## src/rtl/rr_bus_arbiter.sv

```systemverilog
// Round-robin arbiter for one shared downstream resource: grant, hold, hold-limit release, one-cycle gap.
// Optional macro RR_ARB_LOCK_EN adds a lock input that suppresses the hold-limit release.
module rr_bus_arbiter #(
  parameter  int N        = 4,
  parameter  int MAX_HOLD = 8,
  localparam int IDW      = $clog2(N)
) (
  input  logic           clk,
  input  logic           rst_n,
  input  logic [N-1:0]   req,
`ifdef RR_ARB_LOCK_EN
  input  logic           lock,
`endif
  output logic [N-1:0]   grant,
  output logic [IDW-1:0] grant_id,
  output logic           busy,
  output logic           preempt
);

  localparam int HW = $clog2(MAX_HOLD);

  localparam logic [IDW:0]   N_W       = (IDW+1)'(N);
  localparam logic [IDW-1:0] ID_ONE    = IDW'(1);
  localparam logic [IDW-1:0] ID_LAST   = IDW'(N - 1);
  localparam logic [HW-1:0]  HOLD_ONE  = HW'(1);
  localparam logic [HW-1:0]  HOLD_LAST = HW'(MAX_HOLD - 1);
  localparam logic [N-1:0]   ONE_HOT0  = N'(1);

  typedef enum logic [1:0] {
    ST_IDLE  = 2'd0,
    ST_GRANT = 2'd1,
    ST_GAP   = 2'd2
  } state_e;

  state_e         state_q;
  logic [N-1:0]   grant_q;
  logic [IDW-1:0] grant_id_q;
  logic           busy_q;
  logic           preempt_q;
  logic [IDW-1:0] ptr_q;
  logic [HW-1:0]  hold_cnt_q;

  logic           arb_vld_d;
  logic [IDW-1:0] arb_id_d;
  logic [IDW-1:0] ptr_d;
  logic           owner_req_s;

  // Circular first-set search starting at p; returns {valid, index}.
  function automatic logic [IDW:0] rr_pick(input logic [N-1:0] r, input logic [IDW-1:0] p);
    logic           found;
    logic [IDW-1:0] sel;
    logic [IDW:0]   cand;
    found = 1'b0;
    sel   = '0;
    for (int k = 0; k < N; k++) begin
      cand  = {1'b0, p} + (IDW+1)'(k);
      cand  = (cand >= N_W) ? (cand - N_W) : cand;
      sel   = (!found && r[cand[IDW-1:0]]) ? cand[IDW-1:0] : sel;
      found = found | r[cand[IDW-1:0]];
    end
    return {found, sel};
  endfunction

  // Arbitration result, pointer successor of the current owner, and owner request sample.
  always_comb begin
    {arb_vld_d, arb_id_d} = rr_pick(req, ptr_q);
    if (grant_id_q == ID_LAST) begin
      ptr_d = '0;
    end else begin
      ptr_d = grant_id_q + ID_ONE;
    end
    owner_req_s = req[grant_id_q];
  end

  // Ownership FSM; every output is a register updated here.
  always_ff @(posedge clk or negedge rst_n) begin
    if (!rst_n) begin
      state_q    <= ST_IDLE;
      grant_q    <= '0;
      grant_id_q <= '0;
      busy_q     <= 1'b0;
      preempt_q  <= 1'b0;
      ptr_q      <= '0;
      hold_cnt_q <= '0;
    end else begin
      preempt_q <= 1'b0;
      case (state_q)
        ST_IDLE, ST_GAP: begin
          hold_cnt_q <= '0;
          if (arb_vld_d) begin
            state_q    <= ST_GRANT;
            grant_q    <= ONE_HOT0 << arb_id_d;
            grant_id_q <= arb_id_d;
            busy_q     <= 1'b1;
          end else begin
            state_q    <= ST_IDLE;
            grant_q    <= '0;
            grant_id_q <= '0;
            busy_q     <= 1'b0;
          end
        end
        ST_GRANT: begin
          if (!owner_req_s) begin
            state_q    <= ST_GAP;
            grant_q    <= '0;
            grant_id_q <= '0;
            busy_q     <= 1'b0;
            ptr_q      <= ptr_d;
            hold_cnt_q <= '0;
          end else if (hold_cnt_q == HOLD_LAST) begin
`ifdef RR_ARB_LOCK_EN
            if (lock) begin
              hold_cnt_q <= HOLD_LAST;
            end else begin
              state_q    <= ST_GAP;
              grant_q    <= '0;
              grant_id_q <= '0;
              busy_q     <= 1'b0;
              preempt_q  <= 1'b1;
              ptr_q      <= ptr_d;
              hold_cnt_q <= '0;
            end
`else
            state_q    <= ST_GAP;
            grant_q    <= '0;
            grant_id_q <= '0;
            busy_q     <= 1'b0;
            preempt_q  <= 1'b1;
            ptr_q      <= ptr_d;
            hold_cnt_q <= '0;
`endif
          end else begin
            hold_cnt_q <= hold_cnt_q + HOLD_ONE;
          end
        end
        default: begin
          // Unused encoding: fall back to a clean idle with no owner.
          state_q    <= ST_IDLE;
          grant_q    <= '0;
          grant_id_q <= '0;
          busy_q     <= 1'b0;
          hold_cnt_q <= '0;
        end
      endcase
    end
  end

  assign grant    = grant_q;
  assign grant_id = grant_id_q;
  assign busy     = busy_q;
  assign preempt  = preempt_q;

endmodule

```

## config.mk

```make
export PLATFORM = asap7
export DESIGN_NAME = rr_bus_arbiter
export DESIGN_NICKNAME = d
export VERILOG_FILES = /design/src/rtl/rr_bus_arbiter.sv
export SDC_FILE = /design/constraint.sdc
export NUM_CORES = 1
export LEC_CHECK = 0
export BUFFER_PORTS_ARGS = -buffer_cell BUFx2_ASAP7_75t_R
export CAP_MARGIN = 40
export CELL_PAD_IN_SITES_DETAIL_PLACEMENT = 0
export CELL_PAD_IN_SITES_GLOBAL_PLACEMENT = 1
export CORE_ASPECT_RATIO = 1.2
export CORE_MARGIN = 1
export CORE_UTILIZATION = 40
export CORNER = BC
export CTS_BUF_LIST = BUFx8_ASAP7_75t_R BUFx16f_ASAP7_75t_R
export CTS_CLUSTER_SIZE = 14
export DETAILED_ROUTE_END_ITERATION = 6
export HOLD_SLACK_MARGIN = 10.0
export PLACE_DENSITY = 0.79
export SKIP_LAST_GASP = 1
export SLEW_MARGIN = 20
export SYNTH_ARGS = -nofsm -noshare
export SYNTH_HDL_FRONTEND = slang
export SYNTH_SLANG_ARGS = --single-unit
```

## constraint.sdc

```tcl
# times in ps, capacitances in fF
create_clock -name clk -period 230 [get_ports clk]
set_input_delay 0 -clock clk [delete_from_list [all_inputs] [get_ports clk]]
set_output_delay 0 -clock clk [all_outputs]
set_load 2 [all_outputs]
```

Yosys cells after proc, flatten, opt, wreduce, memory -nomap -nowiden
Cells that the tools add are included.
- word-level logic and storage cells: 87
- bits of input ports: 6
- register bits after elaboration: 15
- output and inout bits: 8
- multiplexer cells: 43
- bitwise gates (word level): 3
- shift-type cells: 1
- $lt $le $gt $ge: 9
- equal/unequal tests: 6
- add/subtract/negate cells: 9
- reduce and logical (&&, ||, !) cells: 9
- operators with widths (operator ; number):
    2-bit 2-to-1 mux ; 16
    2-bit by 3-bit less-than comparator with 1-bit output (second input constant) ; 5
    1-bit 2-to-1 mux ; 12
    4-bit 2-to-1 mux ; 3
    1-bit binary-select mux with 2-bit select ; 5
    3-bit greater-or-equal comparator (second input constant) ; 3
    3-bit 2-to-1 mux ; 3
    2-bit one-hot mux with 2 select lines ; 2
    4-bit one-hot mux with 2 select lines ; 1
    2-bit by 1-bit subtractor with 2-bit output (second input constant) ; 4
    2-bit by 2-bit adder with 3-bit output (second input constant) ; 2
    2-bit equality test (second input constant) ; 2
    1-bit by 2-bit left shift with 4-bit output (first input constant) ; 1
    2-bit by 1-bit adder with 3-bit output (second input constant) ; 1
    3-bit by 1-bit adder with 3-bit output (second input constant) ; 1
    3-bit equality test (second input constant) ; 1
    2-bit by 3-bit greater-or-equal comparator with 1-bit output (second input constant) ; 1
    1-bit logical AND ; 3
    1-bit zero test ; 3
    3-bit inequality test (second input constant) ; 1
    1-bit OR ; 3
    2-bit by 1-bit adder with 2-bit output (second input constant) ; 1
    2-bit by 1-bit equality test with 1-bit output (second input constant) ; 1
    2-bit zero test ; 1
    other kinds (4) ; 4

Depth between registers and ports, before layout
Gate-level depths: netlist (run 1).
- depth after elaboration: 13
- mapped depth: 5
- depth with buffers taken out: 5

Worst setup path before layout (run 1)
Ideal clock, no wire load.
- kind: register -> register
- from: reg grant_id_q[0], in the netlist grant_id[0]
- to: reg grant_q[0], in the netlist grant[0]
- library setup time: 14.8 ps
- required time: 215.2 ps
- clock period less this slack: 180.4 ps
- arrival time: 165.5 ps
- path slack: 49.6 ps
- cell stages (with the launch flop): 6
- cells stage by stage: DFFASRHQNx1 INVx4 OA211x2 OR4x2 NOR2x2 AO32x2
- longest elaborated chain between the ends: 4
- elaborated cells between the ends (all ways): 5
- ends and longest elaborated chain (item ; RTL line ; text):
    start: declaration ; 37 ; logic [IDW-1:0] grant_id_q;
    start signal: assignment ; 93 ; grant_id_q <= arb_id_d;
    1-bit binary-select mux with 2-bit select * ; 72 ; owner_req_s = req[grant_id_q];
    1-bit 2-to-1 mux (not written as such) * ; 72 ;
    4-bit 2-to-1 mux ; 103 ; if (!owner_req_s) begin
    4-bit one-hot mux with 2 select lines ; 87 ; case (state_q)
    end signal: assignment ; 92 ; grant_q <= ONE_HOT0 << arb_id_d;
    end: declaration ; 36 ; logic [N-1:0] grant_q;
Mark *: on every way between the ends. The rest lies on a longest branch, timed or not. The select of a mux whose other input is x is not followed.
A chain may end at the register's enable or synchronous reset.

Worst setup path after layout (run 1)
- from: reg grant_id_q[1], in the netlist grant_id[1]
- to: reg grant_q[2], in the netlist grant[2]
The elaborated chain is that of the path after synthesis.

==> results of run 1 <==
## repair_timing
item	in CTS	in global routing
gates resized for setup	0	0
endpoints found under the hold margin	14	0
hold buffers	4	0
## sequential cells by signal, summed over array words and instances (netlist names)
| register | cells |
|---|---|
| grant | 4 |
| grant_id | 2 |
| hold_cnt_q | 3 |
| preempt | 1 |
| ptr_q | 2 |
| state_q | 2 |
## per-stage QoR
stage	util (%)	instance area, µm²	cells
after floorplan	-	11.3	86
after global placement	52.9	13.4	139
after detailed placement	52.9	13.4	139
after CTS	56.8	14.4	147
after global routing	56.8	14.4	147
final	56.8	14.4	147
## metal layers
| metal | up-vias | wire length (µm) | track usage, % |
|---|---|---|---|
| M7 | - | 0 | 0 |
| M6 | 0 | 0 | 0 |
| M5 | 0 | 4 | 1.16 |
| M4 | 7 | 12 | 1.95 |
| M3 | 33 | 94 | 9.95 |
| M2 | 405 | 74 | 10.6 |
| M1 | 297 | - | - |
## final cells by class
| class | count | area, µm² | share of cell area [%] |
|---|---|---|---|
| Tie cell | 14 | 0.612 | 4.25 |
| Sequential cell | 14 | 5.31 | 36.8 |
| Tap cell | 40 | 1.17 | 8.09 |
| Inverter | 18 | 0.846 | 5.86 |
| Multi-Input combinational cell | 40 | 4.55 | 31.5 |
| Timing Repair Buffer | 17 | 1.24 | 8.59 |
| Clock buffer | 4 | 0.700 | 4.85 |
## cells in the final DEF, fill, tap and decap left out, types with 2 or more instances in the layout
| cell | Yosys | layout |
|---|---|---|
| AO32x2 | 5 | 5 |
| INVx1 | 16 | 16 |
| NAND2x1 | 5 | 5 |
| DFFASRHQNx1 | 14 | 14 |
| NOR2x1 | 2 | 2 |
| TIEHIx1 | 1 | 14 |
| OR4x1 | 2 | 2 |
| BUFx2 | 0 | 17 |
| OA21x2 | 3 | 3 |
| OA211x2 | 3 | 3 |
| XNOR2x2 | 2 | 2 |
| AND2x2 | 5 | 5 |
| AO21x1 | 3 | 3 |
| BUFx8 | 0 | 4 |
## worst paths after layout
kind	endpoint	slack (ps)
worst min register to register	grant[1]$_DFFE_PN0P_	49
worst min-delay path	grant[0]$_DFFE_PN0P_	13
min in group asynchronous	hold_cnt_q[1]$_DFF_PN0_	17
worst max register to register	grant[2]$_DFFE_PN0P_	40
max in group asynchronous	grant[0]$_DFFE_PN0P_	202
worst max-delay path	grant[2]$_DFFE_PN0P_	40
## worst max-delay path, delay by kind of cell, from the launching register on
family,cells,cell delay (ps)
simple gates,3,64
flops,1,57
compound gates,2,53
## power groups by stage
stage          logic, µW  registers (µW)  clock network, µW
6_report             212             165                111
5_1_grt              222             169                114
4_1_cts              214             166                111
3_5_place_dp         212             167                  0
3_3_place_gp         211             166                  0
2_1_floorplan        172             161                  0
## cells by family (layout without fill, tap and decap cells)
| kind of cell | Yosys count | in the layout | share of synthesized area [%] |
|---|---|---|---|
| compound gates | 19 | 19 | 21.8 |
| simple gates | 19 | 19 | 17.5 |
| buf+inv | 18 | 39 | 7.87 |
| flops | 14 | 14 | 49.4 |
| xor+xnor | 2 | 2 | 2.99 |
| other cells | 1 | 14 | 0.407 |
==> run_results.csv, run 1 <==
group,metric,value,unit
sta,timing.slew.headroom,85.2,%
floorplan,io-pin-count,14,
drt,wl,185,µm
grt,overflow,0,
sta,final.setup.tns,0,ps
synth,post-synth-top-count-cell,"INVx1",
synth,syn_area,10.7,µm²
cts,htreeDepth,1,
sta,setup_slack,40.1,ps
sta,whs,12.6,ps
setup_path,cp.required,249,ps
grt,grt_pass1_vias,751,
sta,hold_violations,0,
sta,worst_pin_slew,47.5,ps
layout,drive_gt1_share,43.9,%
sta,clock_skew,1.05,ps
setup_path,critPathLaunchType,"flop",
worst_hold_path,hp-start,"req[3]",
setup_path,critPathMaxFanout,8,
pwr,finalPower,488,µW
placed_design,io_buffers,13,
synth,yosysTopAreaCellShare,49.4,%
setup_path,end_kind,"flop",
setup_path,critical_path.startpoint,"grant_id[1]$_DFFE_PN0P_",
floorplan,fp-row-count,20,
cts,cts_setup_buffers,0,
sta,rsz0062_at_grt,"false",
pwr,p_leak,0.00642,µW
synth,syn_avg_cell_area,0.147,µm²
drt,viasPerCell,5.05,
worst_hold_path,whs_path_depth,4,
pwr,seqPwrFrac,33.9,%
floorplan,start_util,42.4,%
drt,firstDrtPassIters,2,
pwr,vdd_drop_max,11300,µV
synth,synthTopCellsByCount,"INVx1 (16), DFFASRHQNx1 (14), AND2x2 (5), AO32x2 (5), NAND2x1 (5)",
pwr,p_switching,168,µW
synth,synth_area_leader_cell,"DFFASRHQNx1",
drt,routedWlPerCell,1.26,µm
placed_design,dpl.hpwl,147,µm
grt,grt_max_degree,15,
cts,cts_inserted_buffers,3,
synth,synth-main-ff-cell,"DFFASRHQNx1",
cts,cts_root_buf,"BUFx8",
drt,drt_iter0_markers,3,
synth,ys_ff_latch,14,
sta,max_freq,5270,MHz
grt,grt_first_pass_wirelength,316,µm
sta,finalSetupViolCount,0,
sta,drv_slew,0,
cts,insertion_delay,33,ps
floorplan,fp.coreArea,25.4,µm²
synth,netlist_instances,73,
setup_path,worstReg2RegStart,"grant_id[1]$_DFFE_PN0P_",
layout,syn_to_final_growth,34.2,%
cts,cts_tree,"done",
layout,fillers,137,
sta,min_period,190,ps
worst_hold_path,hp-class,"input port to flop",
drt,drc,0,
sta,fin_crit_sh,82.6,%
cts,clockBufferDepth,2,
synth,async_flop_share,100,%
drt,vias,742,
layout,antenna_cells,0,
pwr,power_density,33800,nW/µm²
setup_path,rr_worst_depth,5,
flow_run,max-cap-violations,0,
floorplan,die-area,51.7,µm²
setup_path,max_stage_delay,57,ps
pwr,intPower,320,µW
synth,yosysWarnings,1,
pwr,power.share.combinational,43.5,%
drt,antenna_left,0,
synth,synth.distinct_cells,24,
setup_path,cpMaxStageDelayCell,"DFFASRHQNx1",
cts,clock-sinks,14,
floorplan,die_h,7.68,µm
floorplan,die_w,6.73,µm
placed_design,gp_congestion,0.494,
setup_path,critPathKind,"flop to flop",
grt,track_usage,4.85,%
layout,fin_nets,114,
synth,ys_seq_area_share,49.4,%
placed_design,place_ws,41.6,ps
pwr,power_frac_clock,22.7,%
cts,clkTransAtPathRegs,10,ps
synth,synthTopCellsByArea,"DFFASRHQNx1 (49%), INVx1 (6.5%), AO32x2 (6.1%)",
run_status,outcome,"completed",
pwr,p_sw_share,34.4,%
setup_path,arrival,209,ps
setup_path,path_cells,"NAND2x1, OA211x2, OR4x2, NOR2x2, AO32x2",
Note: power is estimated with default switching activity, not from simulation.
==> inputs of run 2 (changes only) <==
clock period = 180 ps   (was 230 ps; I/O delays follow)
==> run_results.csv, run 2 (same netlist as run 1, synthesis figures left out) <==
group,metric,value,unit
layout,drive_gt1_share,46.9,%
cts,cts_inserted_buffers,3,
setup_path,arrival,195,ps
grt,track_usage,4.87,%
pwr,vdd_drop_max,12200,µV
sta,rsz0062_at_grt,"true",
sta,finalSetupViolCount,0,
sta,fin_crit_sh,97.8,%
placed_design,post-place-cells,145,
drt,wl,186,µm
setup_path,critPathKind,"flop to flop",
pwr,power_density,42500,nW/µm²
layout,final_common_cell,"BUFx2",
cts,clock-sinks,14,
placed_design,gp_congestion,0.480,
drt,m4_wirelength,16,µm
grt,grt_first_pass_wirelength,311,µm
layout,largest_register_ffs,4,
layout,final_cell_mix,"BUFx2 (17), INVx1 (16), DFFASRHQNx1 (14), TIEHIx1 (14), BUFx3 (7)",
run_status,outcome,"completed",
floorplan,start_util,42.4,%
pwr,p_leak,0.00687,µW
drt,drt_iter0_markers,18,
setup_path,rr_worst_depth,5,
layout,syn_to_final_growth,38.3,%
sta,min_period,176,ps
cts,clkTransAtPathRegs,9,ps
cts,cts_tree,"done",
sta,max_freq,5680,MHz
grt,overflow,0,
cts,cts_resized,0,
layout,fin_cells,153,
worst_hold_path,hp-start,"req[1]",
sta,whs,13.3,ps
worst_hold_path,whs_path_depth,4,
cts,clockBufferDepth,2,
floorplan,fp.coreArea,25.4,µm²
sta,clock_skew,1.07,ps
floorplan,fp-row-count,20,
sta,drv_slew,0,
drt,antenna_left,0,
drt,viasPerCell,5.03,
drt,wl_m3,92,µm
drt,vias,769,
setup_path,worstReg2RegStart,"grant_id[1]$_DFFE_PN0P_",
floorplan,die-area,51.7,µm²
setup_path,rrSetupSlack,4,ps
drt,drc,0,
cts,cts_root_buf,"BUFx8",
drt,firstDrtPassIters,3,
sta,hold_violations,0,
floorplan,io-pin-count,14,
placed_design,dpl.hpwl,147,µm
sta,timing.slew.headroom,85.3,%
drt,routedLengthm2,71,µm
placed_design,io_buffers,13,
worst_hold_path,min_to,"grant_id[0]$_DFFE_PN0P_",
layout,antenna_cells,0,
cts,insertion_delay,33,ps
setup_path,r2r-end,"grant[0]$_DFFE_PN0P_",
flow_run,max-cap-violations,0,
setup_path,critPathMaxFanout,8,
grt,grt_pass1_vias,742,
layout,fin_nets,121,
cts,htreeDepth,1,
setup_path,end_kind,"flop",
grt,grt_max_degree,15,
setup_path,cp.required,199,ps
floorplan,die_w,6.73,µm
worst_hold_path,hp-class,"input port to flop",
floorplan,die_h,7.68,µm
setup_path,critPathLaunchType,"flop",
drt,routedWlPerCell,1.22,µm
sta,worst_pin_slew,47.2,ps
==> run 2: cell types whose count changed in the layout (fill, tap and decap cells not counted) <==
cell   change
BUFx8      -1
BUFx3      +7
==> run 2: layer usage <==
| layer | track usage (%) | vias to the layer above | share of wire (%) |
|---|---|---|---|
| M1 | - | 310 | - |
| M2 | 10.4 | 415 | 38 |
| M3 | 9.28 | 34 | 49 |
| M4 | 2.63 | 10 | 8.6 |
| M5 | 1.82 | 0 | 3.2 |
| M6 | 0 | 0 | 0 |
| M7 | 0 | - | 0 |
==> run 2: how the worst max path moves through the flow <==
stage	cells past startpoint	from	slack, ps	to
after floorplan	5	grant_id[1]$_DFFE_PN0P_	0.9	grant[0]$_DFFE_PN0P_
after detailed placement	4	grant_id[0]$_DFFE_PN0P_	2	grant[2]$_DFFE_PN0P_
after global routing	5	grant_id[1]$_DFFE_PN0P_	-0.5	state_q[0]$_DFFE_PN0P_
after CTS	4	grant_id[0]$_DFFE_PN0P_	0.6	grant[3]$_DFFE_PN0P_
final	5	grant_id[1]$_DFFE_PN0P_	4	grant[0]$_DFFE_PN0P_
after global placement	4	grant_id[0]$_DFFE_PN0P_	2	grant[3]$_DFFE_PN0P_
==> run 2: critical path, stage by stage, from the launching register on <==
cell	delay, ps
DFFASRHQNx1	52
NAND2x1	8
OA211x2	27
OR4x2	37
NOR2x2	14
AO32x2	23
==> run 2: area by class of cell <==
| type | count | area [µm²] |
|---|---|---|
| inverters | 18 | 0.846 |
| tie cells | 14 | 0.612 |
| well taps | 40 | 1.17 |
| clock buffers | 3 | 0.525 |
| repair buffers | 24 | 1.85 |
| fillers | 159 | 10.5 |
| multi-input cells | 40 | 4.55 |
| flip-flops and latches | 14 | 5.31 |
==> run 2: power by group <==
part	total [µW]	internal, µW	leakage, µW	switching [µW]
logic	319	176	0.00488	142
clock network	114	75.4	0.000457	38.2
registers	200	163	0.00153	37.0
total	632	415	0.00687	217
==> run 2: timing repair <==
item,4_1_cts,5_1_grt
endpoints found under the setup margin,0,6
setup buffers,0,1
hold buffers,4,0
endpoints found under the hold margin,14,0
==> run 2: metrics by stage <==
stage                     instance area [µm²]  util, %  setup slack, ps  setup TNS [ps]  power (µW)
after floorplan                          11.3        -            0.899               0         426
after global placement                   14.0     55.0             2.47               0         515
after detailed placement                 14.0     55.0             1.57               0         517
after CTS                                14.8     58.2            0.625               0         632
after global routing                     14.9     58.6           -0.493           -1.70         654
final                                    14.9     58.6             3.98               0         632
==> inputs of run 3 (changes only) <==
--- a/config.mk
+++ b/config.mk
@@ -13,3 +13,3 @@
 export CORE_MARGIN = 1
-export CORE_UTILIZATION = 40
+export CORE_UTILIZATION = 44
 export CORNER = BC
@@ -19,3 +19,3 @@
 export HOLD_SLACK_MARGIN = 10.0
-export PLACE_DENSITY = 0.79
+export PLACE_DENSITY = 0.85
 export SKIP_LAST_GASP = 1
--- a/constraint.sdc
+++ b/constraint.sdc
@@ -4,2 +4,2 @@
 set_output_delay 0 -clock clk [all_outputs]
-set_load 2 [all_outputs]
+set_load 5 [all_outputs]
==> run_results.csv, run 3 (same netlist as run 1, synthesis figures left out) <==
group,metric,value,unit
setup_path,arrival,198,ps
sta,max_freq,5590,MHz
worst_hold_path,min_to,"grant_id[0]$_DFFE_PN0P_",
worst_hold_path,whs_path_depth,4,
setup_path,critPathKind,"flop to flop",
sta,timing.slew.headroom,86.5,%
layout,drive_gt1_share,47.4,%
cts,clock-sinks,14,
sta,finalSetupViolCount,0,
flow_run,max-cap-violations,0,
pwr,power_density,46100,nW/µm²
cts,clockBufferDepth,2,
sta,hold_violations,0,
layout,fin_nets,121,
cts,cts_tree,"done",
grt,grt_pass1_vias,770,
placed_design,gp_congestion,0.516,
sta,clock_skew,1.21,ps
grt,overflow,0,
cts,htreeDepth,1,
sta,rsz0062_at_grt,"true",
floorplan,die_h,7.41,µm
sta,worst_pin_slew,43.2,ps
setup_path,r2r-end,"grant[3]$_DFFE_PN0P_",
floorplan,fp-row-count,19,
grt,grt_max_degree,15,
setup_path,rr_worst_depth,5,
placed_design,dpl.hpwl,149,µm
run_status,outcome,"completed",
setup_path,cpMaxStageDelayCell,"DFFASRHQNx1",
layout,fin_util,65.1,%
layout,largest_register_ffs,4,
cts,insertion_delay,33,ps
floorplan,die_w,6.51,µm
setup_path,cp.required,199,ps
drt,firstDrtPassIters,2,
floorplan,fp.coreArea,23.0,µm²
sta,setup_slack,1.10,ps
setup_path,rrSetupSlack,1,ps
setup_path,max_stage_delay,55,ps
floorplan,start_util,46.7,%
placed_design,place_ws,1.64,ps
worst_hold_path,hp-class,"input port to flop",
grt,grt_first_pass_wirelength,305,µm
drt,drt_iter0_markers,5,
layout,final_common_cell,"BUFx2",
layout,area.sequential,5.31,µm²
layout,syn_to_final_growth,39.4,%
worst_hold_path,hp-start,"req[1]",
pwr,vdd_drop_max,14500,µV
drt,wl,187,µm
drt,antenna_left,0,
cts,cts_resized,0,
layout,fillers,127,
layout,antenna_cells,0,
cts,clkTransAtPathRegs,10,ps
drt,viasPerCell,5.11,
setup_path,end_kind,"flop",
drt,drc,0,
setup_path,worstReg2RegStart,"grant_id[1]$_DFFE_PN0P_",
cts,cts_root_buf,"BUFx8",
sta,drv_slew,0,
sta,min_period,179,ps
setup_path,critPathLaunchType,"flop",
drt,vias,777,
floorplan,die-area,48.3,µm²
sta,fin_crit_sh,99.4,%
grt,track_usage,4.96,%
layout,final_cell_mix,"BUFx2 (17), INVx1 (16), DFFASRHQNx1 (14), TIEHIx1 (14), BUFx3 (7)",
layout,multiInputGateArea,4.55,µm²
setup_path,path_cells,"NAND2x1, OA211x2, OR4x2, NOR2x2, AO32x2",
floorplan,io-pin-count,14,
placed_design,io_buffers,13,
pwr,p_leak,0.00704,µW
cts,cts_inserted_buffers,3,
setup_path,critPathMaxFanout,8,
drt,routedWlPerCell,1.23,µm
[run 3: how the worst max path moves through the flow]
stage,from,end,cells past startpoint
finish,grant_id[1]$_DFFE_PN0P_,grant[3]$_DFFE_PN0P_,5
global route,grant_id[1]$_DFFE_PN0P_,grant[0]$_DFFE_PN0P_,5
CTS,grant_id[0]$_DFFE_PN0P_,grant[3]$_DFFE_PN0P_,4
detailed placement,grant_id[0]$_DFFE_PN0P_,grant[0]$_DFFE_PN0P_,4
global placement,grant_id[0]$_DFFE_PN0P_,grant[3]$_DFFE_PN0P_,4
floorplan,grant_id[0]$_DFFE_PN0P_,grant[0]$_DFFE_PN0P_,5
[run 3: through the flow]
stage,setup TNS [ps],power [µW],instances,hold slack (ps),cell area (µm²)
4_1_cts,0,683,150,12.8,14.8
3_3_place_gp,0,538,142,4.55,13.8
6_report,0,690,152,12.9,15.0
5_1_grt,-15.3,710,152,14.2,15.0
2_1_floorplan,0,455,86,-16.9,11.3
3_5_place_dp,0,540,142,4.67,13.8
[run 3: timing repair]
action,CTS,global route
setup endpoints to repair,0,8
hold endpoints to repair,14,0
setup buffers,0,2
hold buffers,4,0
[run 3: routing by layer]
layer	vias to the layer above	wire length [µm]	global-route usage, %
M7	-	0	0
M6	0	0	0
M5	0	9	2.64
M4	11	16	2.11
M3	38	95	9.99
M2	417	66	9.56
M1	311	-	-
[run 3: layout make-up]
type                       count  area share, %
clock buffer                   4           4.67
sequential                    14           35.4
multi-input combinational     40           30.4
tie                           14           4.09
tap                           38           7.40
timing repair buffer          24           12.4
inverter                      18           5.65
[run 3: worst max-delay path: cells and delay by family (launching register included)]
kind / cells / cell delay, ps
AND/OR/NAND/NOR: 3 / 60
flip-flops: 1 / 55
AO/OA/AOI/OAI: 2 / 50
[run 3: where the power goes]
group | leakage (µW) | switching [µW] | internal [µW]
clock network | 0.000609 | 40.9 | 100
logic | 0.00490 | 174 | 178
registers | 0.00153 | 34.6 | 163
